===== src/rtl/lsi_pkg.sv =====
// Shared definitions for both ends of the low-speed serial interface.
// Field widths, the frame state set and the stop-bit encoding.
package lsi_pkg;

  localparam int LSI_ADDR_W = 8;
  localparam int LSI_DATA_W = 32;

  // mosi level during the stop bit-cycle: commit a write or request a read
  localparam logic STOP_MOSI_WRITE = 1'b0;
  localparam logic STOP_MOSI_READ  = 1'b1;

  typedef enum logic [2:0] {
    IDLE,
    ADDR,
    WDATA,
    STOP,
    RDATA
  } lsi_state_e;

  // Index of the final bit-cycle spent in a frame state.
  function automatic logic [5:0] state_last_bit(input lsi_state_e s);
    case (s)
      ADDR:    state_last_bit = 6'(LSI_ADDR_W - 1);
      WDATA:   state_last_bit = 6'(LSI_DATA_W - 1);
      RDATA:   state_last_bit = 6'(LSI_DATA_W - 1);
      default: state_last_bit = 6'd0;
    endcase
  endfunction

endpackage


===== src/rtl/lsi_clkgen.sv =====
// Serial clock generator: CLK_DIV cycles low then CLK_DIV cycles high per bit-cycle.
// rise_tick/fall_tick flag the clk cycle whose closing edge flips lsi_clk.
module lsi_clkgen #(
  parameter int CLK_DIV = 4
) (
  input  logic clk,
  input  logic reset_in_n,
  input  logic enable,
  input  logic clear,
  output logic lsi_clk,
  output logic rise_tick,
  output logic fall_tick
);

  localparam logic [7:0] DIV_LAST = 8'(CLK_DIV - 1);

  logic [7:0] div_cnt_reg;
  logic       lsi_clk_reg;
  logic       wrap;

  assign wrap      = enable && !clear && (div_cnt_reg == DIV_LAST);
  assign rise_tick = wrap && !lsi_clk_reg;
  assign fall_tick = wrap && lsi_clk_reg;
  assign lsi_clk   = lsi_clk_reg;

  always_ff @(posedge clk) begin
    if (!reset_in_n || clear) begin
      div_cnt_reg <= 8'd0;
      lsi_clk_reg <= 1'b0;
    end else if (enable) begin
      if (div_cnt_reg == DIV_LAST) begin
        div_cnt_reg <= 8'd0;
        lsi_clk_reg <= !lsi_clk_reg;
      end else begin
        div_cnt_reg <= div_cnt_reg + 8'd1;
      end
    end
  end

endmodule


===== src/rtl/lsi_master.sv =====
// LSI initiator: serialises register write/read commands onto lsi_clk/mosi/stop
// and collects read data from lsi_miso.
module lsi_master
  import lsi_pkg::*;
#(
  parameter int CLK_DIV = 4
) (
  input  logic                  clk,
  input  logic                  reset_in_n,
  input  logic                  cmd_valid,
  output logic                  cmd_ready,
  input  logic                  cmd_write,
  input  logic [LSI_ADDR_W-1:0] cmd_addr,
  input  logic [LSI_DATA_W-1:0] cmd_data,
  output logic                  rsp_valid,
  output logic [LSI_DATA_W-1:0] rsp_data,
  output logic                  lsi_clk,
  output logic                  lsi_mosi,
  input  logic                  lsi_miso,
  output logic                  lsi_stop
);

  lsi_state_e            state_reg;
  logic [5:0]            bit_cnt_reg;
  logic                  write_reg;
  logic [LSI_ADDR_W-1:0] addr_sr_reg;
  logic [LSI_DATA_W-1:0] data_sr_reg;
  logic [LSI_DATA_W-1:0] rd_sr_reg;
  logic                  cmd_ready_reg;
  logic                  rsp_valid_reg;
  logic [LSI_DATA_W-1:0] rsp_data_reg;
  logic                  mosi_reg;
  logic                  stop_reg;

  logic rise_tick;
  logic fall_tick;
  logic accept;
  logic last_bit;
  logic busy;

  assign busy     = (state_reg != IDLE);
  assign accept   = cmd_valid && cmd_ready_reg;
  assign last_bit = (bit_cnt_reg == state_last_bit(state_reg));

  // The divider is held cleared while idle so every frame starts with a full low half-period.
  lsi_clkgen #(
    .CLK_DIV (CLK_DIV)
  ) u_clkgen (
    .clk        (clk),
    .reset_in_n (reset_in_n),
    .enable     (busy),
    .clear      (!busy),
    .lsi_clk    (lsi_clk),
    .rise_tick  (rise_tick),
    .fall_tick  (fall_tick)
  );

  always_ff @(posedge clk) begin
    if (!reset_in_n) begin
      state_reg     <= IDLE;
      bit_cnt_reg   <= 6'd0;
      write_reg     <= 1'b0;
      addr_sr_reg   <= '0;
      data_sr_reg   <= '0;
      rd_sr_reg     <= '0;
      cmd_ready_reg <= 1'b1;
      rsp_valid_reg <= 1'b0;
      rsp_data_reg  <= '0;
      mosi_reg      <= 1'b0;
      stop_reg      <= 1'b0;
    end else begin
      rsp_valid_reg <= 1'b0;

      if (rise_tick && state_reg == RDATA) begin
        rd_sr_reg <= {lsi_miso, rd_sr_reg[LSI_DATA_W-1:1]};
      end

      if (state_reg == IDLE) begin
        if (accept) begin
          write_reg     <= cmd_write;
          addr_sr_reg   <= cmd_addr;
          data_sr_reg   <= cmd_data;
          cmd_ready_reg <= 1'b0;
          mosi_reg      <= cmd_addr[0];
          bit_cnt_reg   <= 6'd0;
          state_reg     <= ADDR;
        end
      end else if (fall_tick) begin
        bit_cnt_reg <= last_bit ? 6'd0 : bit_cnt_reg + 6'd1;

        case (state_reg)
          ADDR: begin
            if (!last_bit) begin
              addr_sr_reg <= addr_sr_reg >> 1;
              mosi_reg    <= addr_sr_reg[1];
            end else if (write_reg) begin
              state_reg <= WDATA;
              mosi_reg  <= data_sr_reg[0];
            end else begin
              state_reg <= STOP;
              stop_reg  <= 1'b1;
              mosi_reg  <= STOP_MOSI_READ;
            end
          end
          WDATA: begin
            if (!last_bit) begin
              data_sr_reg <= data_sr_reg >> 1;
              mosi_reg    <= data_sr_reg[1];
            end else begin
              state_reg <= STOP;
              stop_reg  <= 1'b1;
              mosi_reg  <= STOP_MOSI_WRITE;
            end
          end
          STOP: begin
            stop_reg <= 1'b0;
            mosi_reg <= 1'b0;
            if (write_reg) begin
              state_reg     <= IDLE;
              cmd_ready_reg <= 1'b1;
            end else begin
              state_reg <= RDATA;
            end
          end
          RDATA: begin
            // the 32nd miso sample was taken on the preceding rising edge
            if (last_bit) begin
              state_reg     <= IDLE;
              cmd_ready_reg <= 1'b1;
              rsp_valid_reg <= 1'b1;
              rsp_data_reg  <= rd_sr_reg;
            end
          end
          default: state_reg <= IDLE;
        endcase
      end
    end
  end

  assign cmd_ready = cmd_ready_reg;
  assign rsp_valid = rsp_valid_reg;
  assign rsp_data  = rsp_data_reg;
  assign lsi_mosi  = mosi_reg;
  assign lsi_stop  = stop_reg;

endmodule


===== config.mk =====
export PLATFORM = ihp-sg13g2
export DESIGN_NAME = lsi_master
export DESIGN_NICKNAME = d
export VERILOG_FILES = /design/src/rtl/lsi_pkg.sv /design/src/rtl/lsi_clkgen.sv /design/src/rtl/lsi_master.sv
export SDC_FILE = /design/constraint.sdc
export NUM_CORES = 1
export LEC_CHECK = 0
export BUFFER_PORTS_ARGS = -buffer_cell sg13g2_buf_2
export CORE_ASPECT_RATIO = 0.6
export CORE_MARGIN = 20
export CORE_UTILIZATION = 39
export CTS_CLUSTER_SIZE = 7
export DETAILED_ROUTE_END_ITERATION = 10
export PLACE_DENSITY = 0.6
export SYNTH_ARGS = -nofsm -noshare
export SYNTH_HDL_FRONTEND = slang
export SYNTH_SLANG_ARGS = --single-unit

===== constraint.sdc =====
create_clock -name clk -period 2 [get_ports clk]
set_input_delay 0.1 -clock clk [delete_from_list [all_inputs] [get_ports clk]]
set_output_delay 0.1 -clock clk [all_outputs]
set_load 0.03 [all_outputs]

# == After elaboration in Yosys (flattened, before gate mapping) ==
# Index checks and enable logic that the tools add are counted.
# Widths: inputs -> output; s select.
# totals
regBits,127
in_bits,45
output_inout_bits,37
# op_classes
n_eq_ne,15
addsub,2
n_mux,42
n_reduce_logical,29
bitwise_logic,4
# ops
op,count
$mux 32,5
$mux 8,6
$mux 6,4
$mux 3,7
$mux 1,15
$pmux 3 s4,1
$reduce_and 4->1,3
$pmux 5 s2,1
$reduce_and 5->1,2
$ne 3x3->1 const B,3
$reduce_bool 3->1,3
$add 8x1->8 const B,1
$eq 8x2->1 const B,1
$ne 2x2->1 const B,4
$add 6x1->6 const B,1
$eq 3x2->1 const B,2
$eq 6x6->1,1
$pmux 1 s3,2
$reduce_and 2->1,3
$reduce_and 6->1,1
$reduce_bool 2->1,3
$logic_and 1x1->1,5
$not 1->1,4
$reduce_bool 4->1,1
other kinds (11),13

# == Longest topological paths before layout ==
# Gate-level depths: netlist of the first run.
# logic_depth
ltp_word,8
depth_mapped,10
ltp_nobuf,6

# == By module ==
# From an unflattened synthesis of the first run, not the netlist that was laid out.
# hier_totals
hier_cells,604
hier_area_um2,11396.2
# by_module_without_submodules
mod,area_per_inst_um2,n_inst,cells_each
lsi_master,10557.9,1,557
lsi_clkgen,838.3,1,47

# == Least setup slack after synthesis of the first run ==
# No wires, ideal clock.
# synth_path
path_kind,reg-to-reg
start,reg u_clkgen.div_cnt_reg[4]
end,reg data_sr_reg[24]
stages_incl_launch_ff,9
t_required_ps,1872
arrival_time_ps,1355
slack_ps,517
synth_period_minus_slack_ps,1483
path_cell_list,dfrbpq_1 -> or4_1 -> nor4_2 -> a21oi_2 -> nand3b_1 -> buf_8 -> buf_16 -> nor2b_1 -> nor3_2
# synth_between
elab_chain_cells,5
# synth_lines
element,line,rtl
start: declaration,lsi_clkgen.sv:17,logic [7:0] div_cnt_reg;
start signal: assignment,lsi_clkgen.sv:35,div_cnt_reg <= div_cnt_reg + 8'd1;
$eq 8x2->1,lsi_clkgen.sv:21,assign wrap = enable && !clear && (div_cnt_reg == DIV_LAST);
$logic_and 1x1->1,lsi_clkgen.sv:21,
$logic_and 1x1->1,lsi_clkgen.sv:23,assign fall_tick = wrap && lsi_clk_reg;
$reduce_bool 2->1 (no line),-,
$reduce_and 4->1 (no line),-,
end signal: assignment,lsi_master.sv:82,data_sr_reg <= cmd_data;
end signal: assignment,lsi_master.sv:107,data_sr_reg <= data_sr_reg >> 1;
end: declaration,lsi_master.sv:27,logic [LSI_DATA_W-1:0] data_sr_reg;
# Every way passes these cells.
# A chain may end at the register's enable or synchronous reset.

# == Worst setup path in the final report of the first run ==
# layout_path
start,reg u_clkgen.div_cnt_reg[4]
end,reg rsp_data_reg[31] (netlist: rsp_data[31])
# layout_between
elab_chain_cells,4
# layout_lines
element,line,rtl
$eq 8x2->1,lsi_clkgen.sv:21,
$logic_and 1x1->1,lsi_clkgen.sv:21,
$logic_and 1x1->1,lsi_clkgen.sv:23,
$reduce_and 4->1 (no line),-,
end signal: assignment,lsi_master.sv:131,rsp_data_reg <= rd_sr_reg;
end: declaration,lsi_master.sv:31,logic [LSI_DATA_W-1:0] rsp_data_reg;
# Every way passes these cells.

==> results of run 1 <==
## power by group through the flow
stage | combinational (mW) | clock [mW] | sequential, mW
after floorplan | 0.814 | 0 | 3.74
after global placement | 0.862 | 0 | 3.75
after detailed placement | 0.878 | 0 | 3.75
after CTS | 0.892 | 3.38 | 3.73
after global routing | 0.989 | 3.52 | 3.74
final | 0.893 | 3.34 | 3.73
## per-stage QoR
stage | cell area (µm²) | utilization | setup slack [ps] | total power [mW]
after global routing | 15030 | 0.5046 | 44.86 | 8.247
after CTS | 15010 | 0.5041 | 188.5 | 8.001
after global placement | 13380 | 0.4493 | 287.3 | 4.611
final | 15030 | 0.5046 | 191.5 | 7.956
after detailed placement | 13380 | 0.4493 | 212.4 | 4.633
after floorplan | 12810 | - | 516.7 | 4.549
## placed cells by master, fill, tap and decap left out, types with 4 or more instances in the layout
master         synthesis  final
nand3b_1               4      4
mux2_1                69     69
nand3_1               10     10
nor3_2                31     31
nor2_1                62     62
nor2b_1               37     37
nand4_1                8      8
inv_1                 11     13
buf_8                 14     37
tiehi                  1    126
buf_2                  3     86
xnor2_1                6      6
nand2_1               45     45
o21ai_1               15     15
a21oi_1               41     41
and2_1                43     43
dfrbpq_1             126    126
buf_16                 3     16
nor3_1                14     14
xor2_1                 5      5
nand2b_1              34     34
buf_1                 24     57
a221oi_1               7      7
dlygate4sd3_1          0      8
## worst max-delay path, cell delays in order (launching register included)
cell	delay, ps
dfrbpq_1	210
or4_1	240
nor4_2	270
nand4_1	170
a221oi_1	310
buf_8	190
buf_1	120
nand2_1	70
a21oi_1	90
## path summary, 6_finish.rpt
check	endpoint
worst max-delay path	rsp_data[31]$_SDFFE_PN0P_
worst max register to register	rsp_data[31]$_SDFFE_PN0P_
worst min-delay path	data_sr_reg[16]$_SDFFE_PN0P_
worst min register to register	rsp_data[24]$_SDFFE_PN0P_
## routing by layer
| metal | share of wire | routed length (µm) | track usage | vias to the layer above |
|---|---|---|---|---|
| Metal1 | - | - | - | 2685 |
| Metal2 | 0.56 | 11580 | 0.1541 | 2170 |
| Metal3 | 0.42 | 8678 | 0.09585 | 74 |
| Metal4 | 0.016 | 332 | 0.0008375 | 7 |
| Metal5 | 0.0060 | 124 | 0.0005974 | - |
## kinds of logic (layout without fill, tap and decap cells)
| kind of cell | count (synthesis) | after routing | synth area share |
|---|---|---|---|
| flip-flops | 126 | 126 | 0.5188 |
| AND/OR/NAND/NOR | 299 | 299 | 0.2362 |
| multiplexers | 70 | 70 | 0.1069 |
| other | 1 | 126 | 0.0006099 |
| buffers and inverters | 60 | 219 | 0.06664 |
| AO/OA/AOI/OAI | 69 | 69 | 0.05748 |
| XOR/XNOR | 11 | 11 | 0.01342 |
## final cells by class
class,count,area (µm²)
Clock buffer,49,1504
Multi-Input combinational cell,449,4926
Sequential cell,126,6173
Inverter,12,67.13
Tie cell,126,914.5
Clock inverter,2,10.89
Timing Repair Buffer,156,1433
Fill cell,1697,14750
## repair_timing
| action | 4_1_cts | 5_1_grt |
|---|---|---|
| gates resized for setup | 0 | 0 |
| hold buffers | 7 | 1 |
| hold endpoints to repair | 8 | 1 |
==> run_summary.xml, run 1 <==
<?xml version="1.0" encoding="UTF-8"?>
<metrics>
  <group name="global_route">
    <metric name="grt.total_usage" unit="">0.06136</metric>
    <metric name="grt_max_degree" unit="">17</metric>
    <metric name="grt_pass1_wl" unit="µm">34080</metric>
    <metric name="globalRoute.totalOverflow" unit="">0</metric>
    <metric name="grt_pass1_vias" unit="">5393</metric>
    <metric name="grt_antenna_before_repair" unit="">0</metric>
  </group>
  <group name="cells_and_area">
    <metric name="instances_no_fill" unit="">920</metric>
    <metric name="antenna_cells_inserted" unit="">0</metric>
    <metric name="drive_above_1_share" unit="">0.1924</metric>
    <metric name="areaGrowthSynthToFinish" unit="%">26.30</metric>
    <metric name="design.final.nets" unit="">965</metric>
  </group>
  <group name="clock_network">
    <metric name="post_cts_setup_driven_buffer_insertion_count" unit="">0</metric>
    <metric name="insertion_delay" unit="ps">370</metric>
    <metric name="clock-root-buffer" unit="">buf_8</metric>
    <metric name="maximum_number_of_buffers_from_clock_root_to_sink" unit="">3</metric>
    <metric name="tritoncts.num_buffers" unit="">49</metric>
    <metric name="cts_tree" unit="">built</metric>
    <metric name="clk_pin_slew" unit="ps">30</metric>
    <metric name="cts.htree.levels" unit="">5</metric>
    <metric name="cts.sinks" unit="">126</metric>
  </group>
  <group name="routing">
    <metric name="post_detailed_route_via_to_cell_ratio" unit="">5.365</metric>
    <metric name="wl_per_cell" unit="µm">22.51</metric>
    <metric name="detail_route.wirelength" unit="µm">20710</metric>
    <metric name="drcViolationCount" unit="">0</metric>
    <metric name="detailroute.via_count" unit="">4936</metric>
    <metric name="antenna_violating_nets_left" unit="">0</metric>
    <metric name="drt_first_iter_violations" unit="">195</metric>
    <metric name="drtPass1Iterations" unit="">4</metric>
  </group>
  <group name="timing">
    <metric name="relSlewSlack" unit="">0.8306</metric>
    <metric name="finalCriticalPeriod" unit="ps">1809</metric>
    <metric name="worstMarginPinSlew" unit="ps">424.6</metric>
    <metric name="max_freq" unit="MHz">552.9</metric>
    <metric name="timing.final.setup_violations" unit="">0</metric>
    <metric name="timing_hold_violations_final" unit="">0</metric>
    <metric name="totalNegativeSetupSlack" unit="ps">0</metric>
    <metric name="finalMaxSlewViolations" unit="">0</metric>
    <metric name="fin_worst_hold_slack" unit="ps">28.29</metric>
    <metric name="post-route-period-util" unit="">0.9043</metric>
    <metric name="drv_fanout" unit="">1</metric>
    <metric name="rsz0062_at_grt" unit="">false</metric>
    <metric name="clock_skew" unit="ps">7.759</metric>
  </group>
  <group name="power_and_ir_drop">
    <metric name="power_frac_seq" unit="">0.468</metric>
    <metric name="power_per_cell_area" unit="mW/mm²">529.4</metric>
    <metric name="leakage" unit="nW">1015</metric>
    <metric name="pwr-share-comb" unit="">0.112</metric>
    <metric name="total_switching_power" unit="mW">1.495</metric>
    <metric name="swShare" unit="">0.1879</metric>
    <metric name="clock_share_of_power" unit="">0.419</metric>
    <metric name="internal_power" unit="mW">6.460</metric>
    <metric name="power.ir.vdd_worst" unit="V">0.01978</metric>
  </group>
  <group name="critical_path">
    <metric name="ff_to_ff_path_depth" unit="">8</metric>
    <metric name="critPathCaptureType" unit="">flip-flop</metric>
    <metric name="setup.worst_path.start" unit="">u_clkgen.div_cnt_reg[4]$_SDFFE_PP0P_</metric>
    <metric name="worst-r2r-setup-slack" unit="ps">190</metric>
    <metric name="timing.critical_path.required" unit="ps">2230</metric>
    <metric name="crit_type" unit="">reg -&gt; reg</metric>
    <metric name="critPathMaxFanout" unit="">7</metric>
    <metric name="worst_ep_arrival_time" unit="ps">2040</metric>
    <metric name="worstReg2RegStart" unit="">u_clkgen.div_cnt_reg[4]$_SDFFE_PP0P_</metric>
    <metric name="setup.worst_path.start_class" unit="">flip-flop</metric>
  </group>
  <group name="yosys">
    <metric name="synthesis.area_per_instance" unit="µm²">18.71</metric>
    <metric name="yosysMostFrequentCell" unit="">dfrbpq_1</metric>
    <metric name="netlist-cell-type-count" unit="">36</metric>
    <metric name="synth_top_cell_by_area" unit="">dfrbpq_1</metric>
    <metric name="ys_dominant_reg_cell" unit="">dfrbpq_1</metric>
    <metric name="synth_cells" unit="">636</metric>
    <metric name="ys.warnings.count" unit="">1</metric>
    <metric name="synth_top_area_share" unit="">0.5188</metric>
    <metric name="post_synth_main_area_contributors" unit="">dfrbpq_1 52%, mux2_1 11%, nor3_2 4.3%, nor2_1 3.8%, and2_1 3.3%</metric>
    <metric name="sequential_share_of_the_synthesized_area" unit="">0.5188</metric>
    <metric name="yosys_register_bits" unit="">126</metric>
    <metric name="synth_top_cells_by_count" unit="">126 x dfrbpq_1, 69 x mux2_1, 62 x nor2_1</metric>
    <metric name="netlist_area" unit="mm²">0.01190</metric>
  </group>
  <group name="placed_design">
    <metric name="placement.io_buffers" unit="">81</metric>
    <metric name="gp_congestion" unit="">0.4758</metric>
    <metric name="post-place-cells" unit="">861</metric>
    <metric name="dp_hpwl" unit="µm">15880</metric>
  </group>
  <group name="floorplanning">
    <metric name="fp.dieW" unit="µm">265.5</metric>
    <metric name="rows" unit="">35</metric>
    <metric name="dieHeight" unit="µm">175.3</metric>
    <metric name="start_util" unit="">0.3995</metric>
    <metric name="core_area" unit="mm²">0.02978</metric>
    <metric name="die-area" unit="mm²">0.04654</metric>
    <metric name="taps" unit="">0</metric>
    <metric name="boundaryPins" unit="">82</metric>
  </group>
  <group name="hold_path">
    <metric name="holdCritPathClass" unit="">in -&gt; reg</metric>
    <metric name="hold_path_depth" unit="">4</metric>
    <metric name="startpoint_of_the_most_critical_hold_path" unit="">cmd_data[16]</metric>
  </group>
  <group name="run_status">
    <metric name="run_status" unit="">finished, violations left</metric>
    <metric name="violations" unit="">fanout limit</metric>
  </group>
  <group name="flow_run">
    <metric name="max_cap_viol_count" unit="">0</metric>
  </group>
</metrics>
Power figures use the tool's default switching activity.
==> inputs of run 2 (changes only) <==
- CELL_PAD_IN_SITES_DETAIL_PLACEMENT: not set -> 0
- CELL_PAD_IN_SITES_GLOBAL_PLACEMENT: not set -> 2
- PLACE_DENSITY: 0.6 -> 0.81
==> run 2 against run 1 <==
  * The flow still finishes with violations (fanout limit)
  * Sequential share of layout area up 0.15 points
  * Cell count is 0.22% higher
  * Wire length rose by 1.5%
  * Final area decreased by 0.37%
  * Sequential power hardly changed
  * Count of clock-buffer cells in the layout unchanged
  * Clock power hardly changed
  * Critical path depth increased by 1
  * Non-clock buffer count is 2 higher
  * Fmax hardly changed
  * Critical path type unchanged
  * Largest power group unchanged
==> run_summary.xml, run 2 (synthesis results as in run 1) <==
<?xml version="1.0" encoding="UTF-8"?>
<metrics>
  <group name="run_status">
    <metric name="run_status" unit="">finished, violations left</metric>
    <metric name="violations" unit="">fanout limit</metric>
  </group>
  <group name="timing">
    <metric name="rsz0062_at_grt" unit="">false</metric>
    <metric name="clock_skew" unit="ps">6.996</metric>
    <metric name="finalCriticalPeriod" unit="ps">1808</metric>
    <metric name="relSlewSlack" unit="">0.9007</metric>
    <metric name="drv_fanout" unit="">1</metric>
    <metric name="timing.final.setup_violations" unit="">0</metric>
    <metric name="totalNegativeSetupSlack" unit="ps">0</metric>
    <metric name="finalMaxSlewViolations" unit="">0</metric>
    <metric name="timing_hold_violations_final" unit="">0</metric>
    <metric name="max_freq" unit="MHz">553.0</metric>
    <metric name="post-route-period-util" unit="">0.9041</metric>
    <metric name="worstMarginPinSlew" unit="ps">248.9</metric>
  </group>
  <group name="critical_path">
    <metric name="critPathMaxFanout" unit="">8</metric>
    <metric name="slowest_stage" unit="">or4_1</metric>
    <metric name="critical_path.cell_chain" unit="">or4_1, nor4_2, buf_1, a21oi_2, nand3b_1, buf_1, buf_1, nor2b_1, nor3_1</metric>
    <metric name="worst_path_largest_cell_delay" unit="ps">240</metric>
    <metric name="critical_path_depth" unit="">9</metric>
    <metric name="timing.critical_path.required" unit="ps">2220</metric>
    <metric name="setup.worst_path.start_class" unit="">flip-flop</metric>
    <metric name="cpLargestDelayFamily" unit="">simple AND/OR/NAND/NOR gates</metric>
    <metric name="cpMostUsedCell" unit="">buf_1</metric>
    <metric name="worst_ep_arrival_time" unit="ps">2030</metric>
    <metric name="critPathCaptureType" unit="">flip-flop</metric>
    <metric name="ff_to_ff_path_depth" unit="">9</metric>
    <metric name="crit_buf_inv" unit="">3</metric>
    <metric name="crit_type" unit="">reg -&gt; reg</metric>
  </group>
  <group name="clock_network">
    <metric name="post_cts_setup_driven_buffer_insertion_count" unit="">0</metric>
    <metric name="cts_tree" unit="">built</metric>
    <metric name="tritoncts.num_buffers" unit="">49</metric>
    <metric name="insertion_delay" unit="ps">360</metric>
    <metric name="clk_pin_slew" unit="ps">30</metric>
    <metric name="maximum_number_of_buffers_from_clock_root_to_sink" unit="">3</metric>
    <metric name="cts.htree.levels" unit="">5</metric>
    <metric name="clock-root-buffer" unit="">buf_8</metric>
    <metric name="cts.sinks" unit="">126</metric>
  </group>
  <group name="placed_design">
    <metric name="gp_congestion" unit="">0.4746</metric>
    <metric name="dp_hpwl" unit="µm">16370</metric>
    <metric name="post-place-cells" unit="">864</metric>
    <metric name="placement.io_buffers" unit="">81</metric>
  </group>
  <group name="routing">
    <metric name="drcViolationCount" unit="">0</metric>
    <metric name="antenna_violating_nets_left" unit="">0</metric>
    <metric name="detailroute.via_count" unit="">4768</metric>
    <metric name="detail_route.wirelength" unit="µm">21030</metric>
    <metric name="post_detailed_route_via_to_cell_ratio" unit="">5.171</metric>
    <metric name="drt_first_iter_violations" unit="">101</metric>
    <metric name="drtPass1Iterations" unit="">4</metric>
    <metric name="wl_per_cell" unit="µm">22.81</metric>
  </group>
  <group name="global_route">
    <metric name="grt_pass1_wl" unit="µm">34250</metric>
    <metric name="grt_antenna_before_repair" unit="">0</metric>
    <metric name="grt_max_degree" unit="">17</metric>
    <metric name="globalRoute.totalOverflow" unit="">0</metric>
    <metric name="grt_pass1_vias" unit="">5347</metric>
    <metric name="grt.total_usage" unit="">0.06212</metric>
  </group>
  <group name="cells_and_area">
    <metric name="antenna_cells_inserted" unit="">0</metric>
    <metric name="areaGrowthSynthToFinish" unit="%">25.83</metric>
    <metric name="drive_above_1_share" unit="">0.1844</metric>
    <metric name="final_cell_mix" unit="">126 x dfrbpq_1, 126 x tiehi, 83 x buf_2, 69 x mux2_1, 67 x buf_1</metric>
    <metric name="instances_no_fill" unit="">922</metric>
    <metric name="final.fill_count" unit="">1735</metric>
    <metric name="design.final.nets" unit="">967</metric>
  </group>
  <group name="floorplanning">
    <metric name="die-area" unit="mm²">0.04654</metric>
    <metric name="taps" unit="">0</metric>
    <metric name="fp.dieW" unit="µm">265.5</metric>
    <metric name="rows" unit="">35</metric>
    <metric name="start_util" unit="">0.3995</metric>
    <metric name="boundaryPins" unit="">82</metric>
    <metric name="dieHeight" unit="µm">175.3</metric>
    <metric name="core_area" unit="mm²">0.02978</metric>
  </group>
  <group name="flow_run">
    <metric name="max_cap_viol_count" unit="">0</metric>
  </group>
  <group name="hold_path">
    <metric name="holdCritPathClass" unit="">in -&gt; reg</metric>
    <metric name="hold_path_depth" unit="">4</metric>
  </group>
  <group name="power_and_ir_drop">
    <metric name="power.ir.vdd_worst" unit="V">0.005658</metric>
    <metric name="power_per_cell_area" unit="mW/mm²">531.6</metric>
    <metric name="leakage" unit="nW">1011</metric>
  </group>
</metrics>
[run 2: report_power, final]
group          internal (mW)  switching [mW]  total (mW)
Clock                   2.37           0.956        3.33
Combinational          0.436           0.473       0.909
Sequential              3.66          0.0642        3.73
[run 2: final timing paths]
check	startpoint	to	slack, ps
setup / recovery	u_clkgen.div_cnt_reg[4]$_SDFFE_PP0P_	data_sr_reg[2]$_SDFFE_PN0P_	190
hold / removal	cmd_data[17]	data_sr_reg[17]$_SDFFE_PN0P_	30
setup reg to reg	u_clkgen.div_cnt_reg[4]$_SDFFE_PP0P_	data_sr_reg[2]$_SDFFE_PN0P_	190
hold reg to reg	u_clkgen.div_cnt_reg[0]$_SDFFE_PP0P_	u_clkgen.div_cnt_reg[0]$_SDFFE_PP0P_	290
[run 2: metal layers]
layer	vias to the layer above	global-route usage	wire (µm)
Metal4	0	0	45
Metal1	2690	-	-
Metal5	-	0	0
Metal3	14	0.1048	9336
Metal2	2064	0.1478	11650
[run 2: final cells by class]
class | instances | area (µm²) | share of cell area
timing repair buffer | 158 | 1377 | 0.09198
tie | 126 | 914.5 | 0.06108
sequential | 126 | 6173 | 0.4123
multi-input combinational | 449 | 4926 | 0.3290
clock inverter | 2 | 10.89 | 0.0007271
inverter | 12 | 67.13 | 0.004484
clock buffer | 49 | 1504 | 0.1005
[run 2: tightest hold or removal path, stage by stage]
cell	delay, ps
buf_2	50
mux2_1	80
nor2_1	40
nor3_2	50
[run 2: stage by stage]
stage          worst slack [ps]  utilization  power, mW  hold WS [ps]  area [µm²]
6_report                  191.7       0.5027      7.960         30.51       14970
4_1_cts                   177.9       0.5027      8.023         5.377       14970
2_1_floorplan             516.7            -      4.549         209.3       12810
3_5_place_dp              181.1       0.4480      4.656         286.5       13340
5_1_grt                   21.29       0.5027      8.261         9.672       14970
3_3_place_gp              251.3       0.4480      4.633         281.0       13340
[run 2: timing repair]
item	CTS	global route
hold buffers	7	0
hold endpoints to repair	7	0
gates resized for setup	0	0
==> inputs of run 3 (changes only) <==
- CORE_ASPECT_RATIO: 0.6 -> 1.25
- clock period: 2 -> 2.3 ns (I/O delays scaled with it)
==> run 3 against run 2 <==
  * The flow still finishes with violations (fanout limit)
  * Non-clock buffer count fell by 10
  * Die area fell by 0.80%
  * Worst setup slack improved by 190 ps
  * Combinational power fell by 15%
  * Clock skew fell by 1.8 ps
  * Register-to-register slack improved by 190 ps
  * Via count rose by 2.2%
  * First-iteration DRC count rose by 70%
  * Cell count fell by 1.1%
  * Core utilization rose by 0.13 points
  * Critical endpoint is now rsp_data[1]$_SDFFE_PN0P_
  * Critical path depth rose by 1
  * Largest cell class unchanged
  * Sequential share of layout area rose by 0.31 points
==> run_summary.xml, run 3 (synthesis results as in run 1) <==
<?xml version="1.0" encoding="UTF-8"?>
<metrics>
  <group name="run_status">
    <metric name="run_status" unit="">finished, violations left</metric>
    <metric name="violations" unit="">fanout limit</metric>
  </group>
  <group name="cells_and_area">
    <metric name="areaGrowthSynthToFinish" unit="%">24.89</metric>
    <metric name="design.final.nets" unit="">957</metric>
    <metric name="final.fill_count" unit="">1729</metric>
    <metric name="multi_input_area" unit="mm²">0.004926</metric>
    <metric name="antenna_cells_inserted" unit="">0</metric>
    <metric name="post_route_cell_area" unit="mm²">0.01486</metric>
    <metric name="end_of_flow_core_utilization" unit="">0.5040</metric>
    <metric name="area.sequential" unit="mm²">0.006173</metric>
    <metric name="drive_above_1_share" unit="">0.1875</metric>
    <metric name="final_cell_mix" unit="">126 x dfrbpq_1, 126 x tiehi, 85 x buf_2, 69 x mux2_1, 62 x nor2_1</metric>
  </group>
  <group name="critical_path">
    <metric name="crit_type" unit="">reg -&gt; reg</metric>
    <metric name="worst_ep_arrival_time" unit="ps">2150</metric>
    <metric name="cpLargestDelayFamily" unit="">buffers and inverters</metric>
    <metric name="cpMostUsedCell" unit="">buf_1</metric>
    <metric name="worst_path_largest_cell_delay" unit="ps">310</metric>
    <metric name="critPathCaptureType" unit="">flip-flop</metric>
    <metric name="timing.critical_path.required" unit="ps">2540</metric>
    <metric name="setup.worst_path.start_class" unit="">flip-flop</metric>
    <metric name="crit_buf_inv" unit="">4</metric>
    <metric name="slowest_stage" unit="">a221oi_1</metric>
    <metric name="critical_path.cell_chain" unit="">buf_1, xnor2_1, nor2_1, nand3b_1, a221oi_1, buf_1, buf_2, buf_1, nand2_1, a21oi_1</metric>
    <metric name="critPathMaxFanout" unit="">8</metric>
  </group>
  <group name="floorplanning">
    <metric name="fp.dieW" unit="µm">196.2</metric>
    <metric name="start_util" unit="">0.4036</metric>
    <metric name="rows" unit="">50</metric>
    <metric name="core_area" unit="mm²">0.02948</metric>
    <metric name="boundaryPins" unit="">82</metric>
    <metric name="dieHeight" unit="µm">235.3</metric>
    <metric name="taps" unit="">0</metric>
    <metric name="die-area" unit="mm²">0.04617</metric>
  </group>
  <group name="clock_network">
    <metric name="cts_tree" unit="">built</metric>
    <metric name="post_cts_resize_count" unit="">0</metric>
    <metric name="clk_pin_slew" unit="ps">20</metric>
    <metric name="cts.sinks" unit="">126</metric>
    <metric name="maximum_number_of_buffers_from_clock_root_to_sink" unit="">3</metric>
    <metric name="tritoncts.num_buffers" unit="">49</metric>
    <metric name="insertion_delay" unit="ps">370</metric>
    <metric name="post_cts_setup_driven_buffer_insertion_count" unit="">0</metric>
    <metric name="cts.htree.levels" unit="">5</metric>
    <metric name="clock-root-buffer" unit="">buf_8</metric>
  </group>
  <group name="power_and_ir_drop">
    <metric name="leakage" unit="nW">995.1</metric>
    <metric name="power.ir.vdd_worst" unit="V">0.003479</metric>
    <metric name="power_per_cell_area" unit="mW/mm²">463.2</metric>
  </group>
  <group name="timing">
    <metric name="rsz0062_at_grt" unit="">false</metric>
    <metric name="max_freq" unit="MHz">522.4</metric>
    <metric name="worstMarginPinSlew" unit="ps">335.0</metric>
    <metric name="relSlewSlack" unit="">0.8664</metric>
    <metric name="finalCriticalPeriod" unit="ps">1914</metric>
    <metric name="drv_fanout" unit="">1</metric>
    <metric name="clock_skew" unit="ps">5.186</metric>
    <metric name="timing.final.setup_violations" unit="">0</metric>
    <metric name="timing_hold_violations_final" unit="">0</metric>
    <metric name="post-route-period-util" unit="">0.8322</metric>
    <metric name="finalMaxSlewViolations" unit="">0</metric>
    <metric name="totalNegativeSetupSlack" unit="ps">0</metric>
  </group>
  <group name="routing">
    <metric name="detailroute.via_count" unit="">4872</metric>
    <metric name="drcViolationCount" unit="">0</metric>
    <metric name="post_detailed_route_via_to_cell_ratio" unit="">5.342</metric>
    <metric name="routed-wl-metal4" unit="µm">410</metric>
    <metric name="drt_first_iter_violations" unit="">172</metric>
    <metric name="drtPass1Iterations" unit="">4</metric>
    <metric name="wire_length_on_metal3" unit="µm">8500</metric>
    <metric name="detail_route.wirelength" unit="µm">20630</metric>
    <metric name="antenna_violating_nets_left" unit="">0</metric>
    <metric name="wl_per_cell" unit="µm">22.62</metric>
    <metric name="routedLengthmetal2" unit="µm">11710</metric>
  </group>
  <group name="placed_design">
    <metric name="gp_congestion" unit="">0.5080</metric>
    <metric name="dp_hpwl" unit="µm">16030</metric>
    <metric name="placement.io_buffers" unit="">81</metric>
    <metric name="dpl_cell_area" unit="mm²">0.01328</metric>
  </group>
  <group name="global_route">
    <metric name="globalRoute.totalOverflow" unit="">0</metric>
    <metric name="grt_util_metal3" unit="">0.09331</metric>
    <metric name="grt.total_usage" unit="">0.06155</metric>
    <metric name="grt_antenna_before_repair" unit="">0</metric>
    <metric name="use_metal4" unit="">0.0008711</metric>
    <metric name="grt_pass1_vias" unit="">5298</metric>
    <metric name="grt_metal2_usage" unit="">0.1601</metric>
    <metric name="grt_max_degree" unit="">17</metric>
    <metric name="busiest_layer" unit="">Metal2</metric>
    <metric name="grt_pass1_wl" unit="µm">33220</metric>
  </group>
  <group name="hold_path">
    <metric name="holdCritPathClass" unit="">in -&gt; reg</metric>
  </group>
  <group name="flow_run">
    <metric name="max_cap_viol_count" unit="">0</metric>
  </group>
</metrics>
==> run 3: power breakdown <==
group          switching (mW)  internal (mW)
logic                   0.404          0.366
clock network           0.813           2.06
registers              0.0550           3.18
==> run 3: layout make-up <==
class,count,area share
multi-input cells,449,0.3315
flip-flops and latches,126,0.4154
inverters,12,0.004518
clock inverters,2,0.0007326
clock buffers,49,0.1012
repair buffers,148,0.08510
tie cells,126,0.06154
==> run 3: per-layer routing <==
metal   vias up  share of wire
Metal1     2663              -
Metal2     2135           0.57
Metal3       70           0.41
Metal4        4          0.020
Metal5        -        0.00039
==> run 3: per-stage QoR <==
| step | power, mW | hold WS (ps) | worst slack, ps | cells |
|---|---|---|---|---|
| 6_report | 6.883 | 21.91 | 385.9 | 912 |
| 5_1_grt | 7.128 | 3.479 | 191.8 | 912 |
| 4_1_cts | 6.931 | 6.466 | 371.8 | 912 |
| 3_5_place_dp | 4.029 | 293.5 | 388.6 | 857 |
| 3_3_place_gp | 4.012 | 284.0 | 486.9 | 857 |
| 2_1_floorplan | 3.956 | 224.3 | 816.7 | 761 |
==> run 3: worst paths after layout <==
kind,endpoint,from,cells after the start,slack (ps)
min reg2reg,rsp_data[4]$_SDFFE_PN0P_,rsp_data[4]$_SDFFE_PN0P_,2,300
max,rsp_data[1]$_SDFFE_PN0P_,state_reg[1]$_SDFFE_PN0P_,10,390
min,rd_sr_reg[31]$_SDFFE_PN0P_,lsi_miso,3,20
max reg2reg,rsp_data[1]$_SDFFE_PN0P_,state_reg[1]$_SDFFE_PN0P_,10,390
==> run 3: what timing repair did <==
| item | in CTS | in global routing |
|---|---|---|
| endpoints found under the hold margin | 4 | 0 |
| setup endpoints to repair | 0 | 0 |
| hold buffers | 4 | 0 |
==> run 3: worst reg2reg max path, stage by stage, from the launching register on <==
cell and delay (ps):
dfrbpq_1 240, buf_1 170, xnor2_1 130, nor2_1 70, nand3b_1 230, a221oi_1 310, buf_1 200, buf_2 150
buf_1 120, nand2_1 70, a21oi_1 80
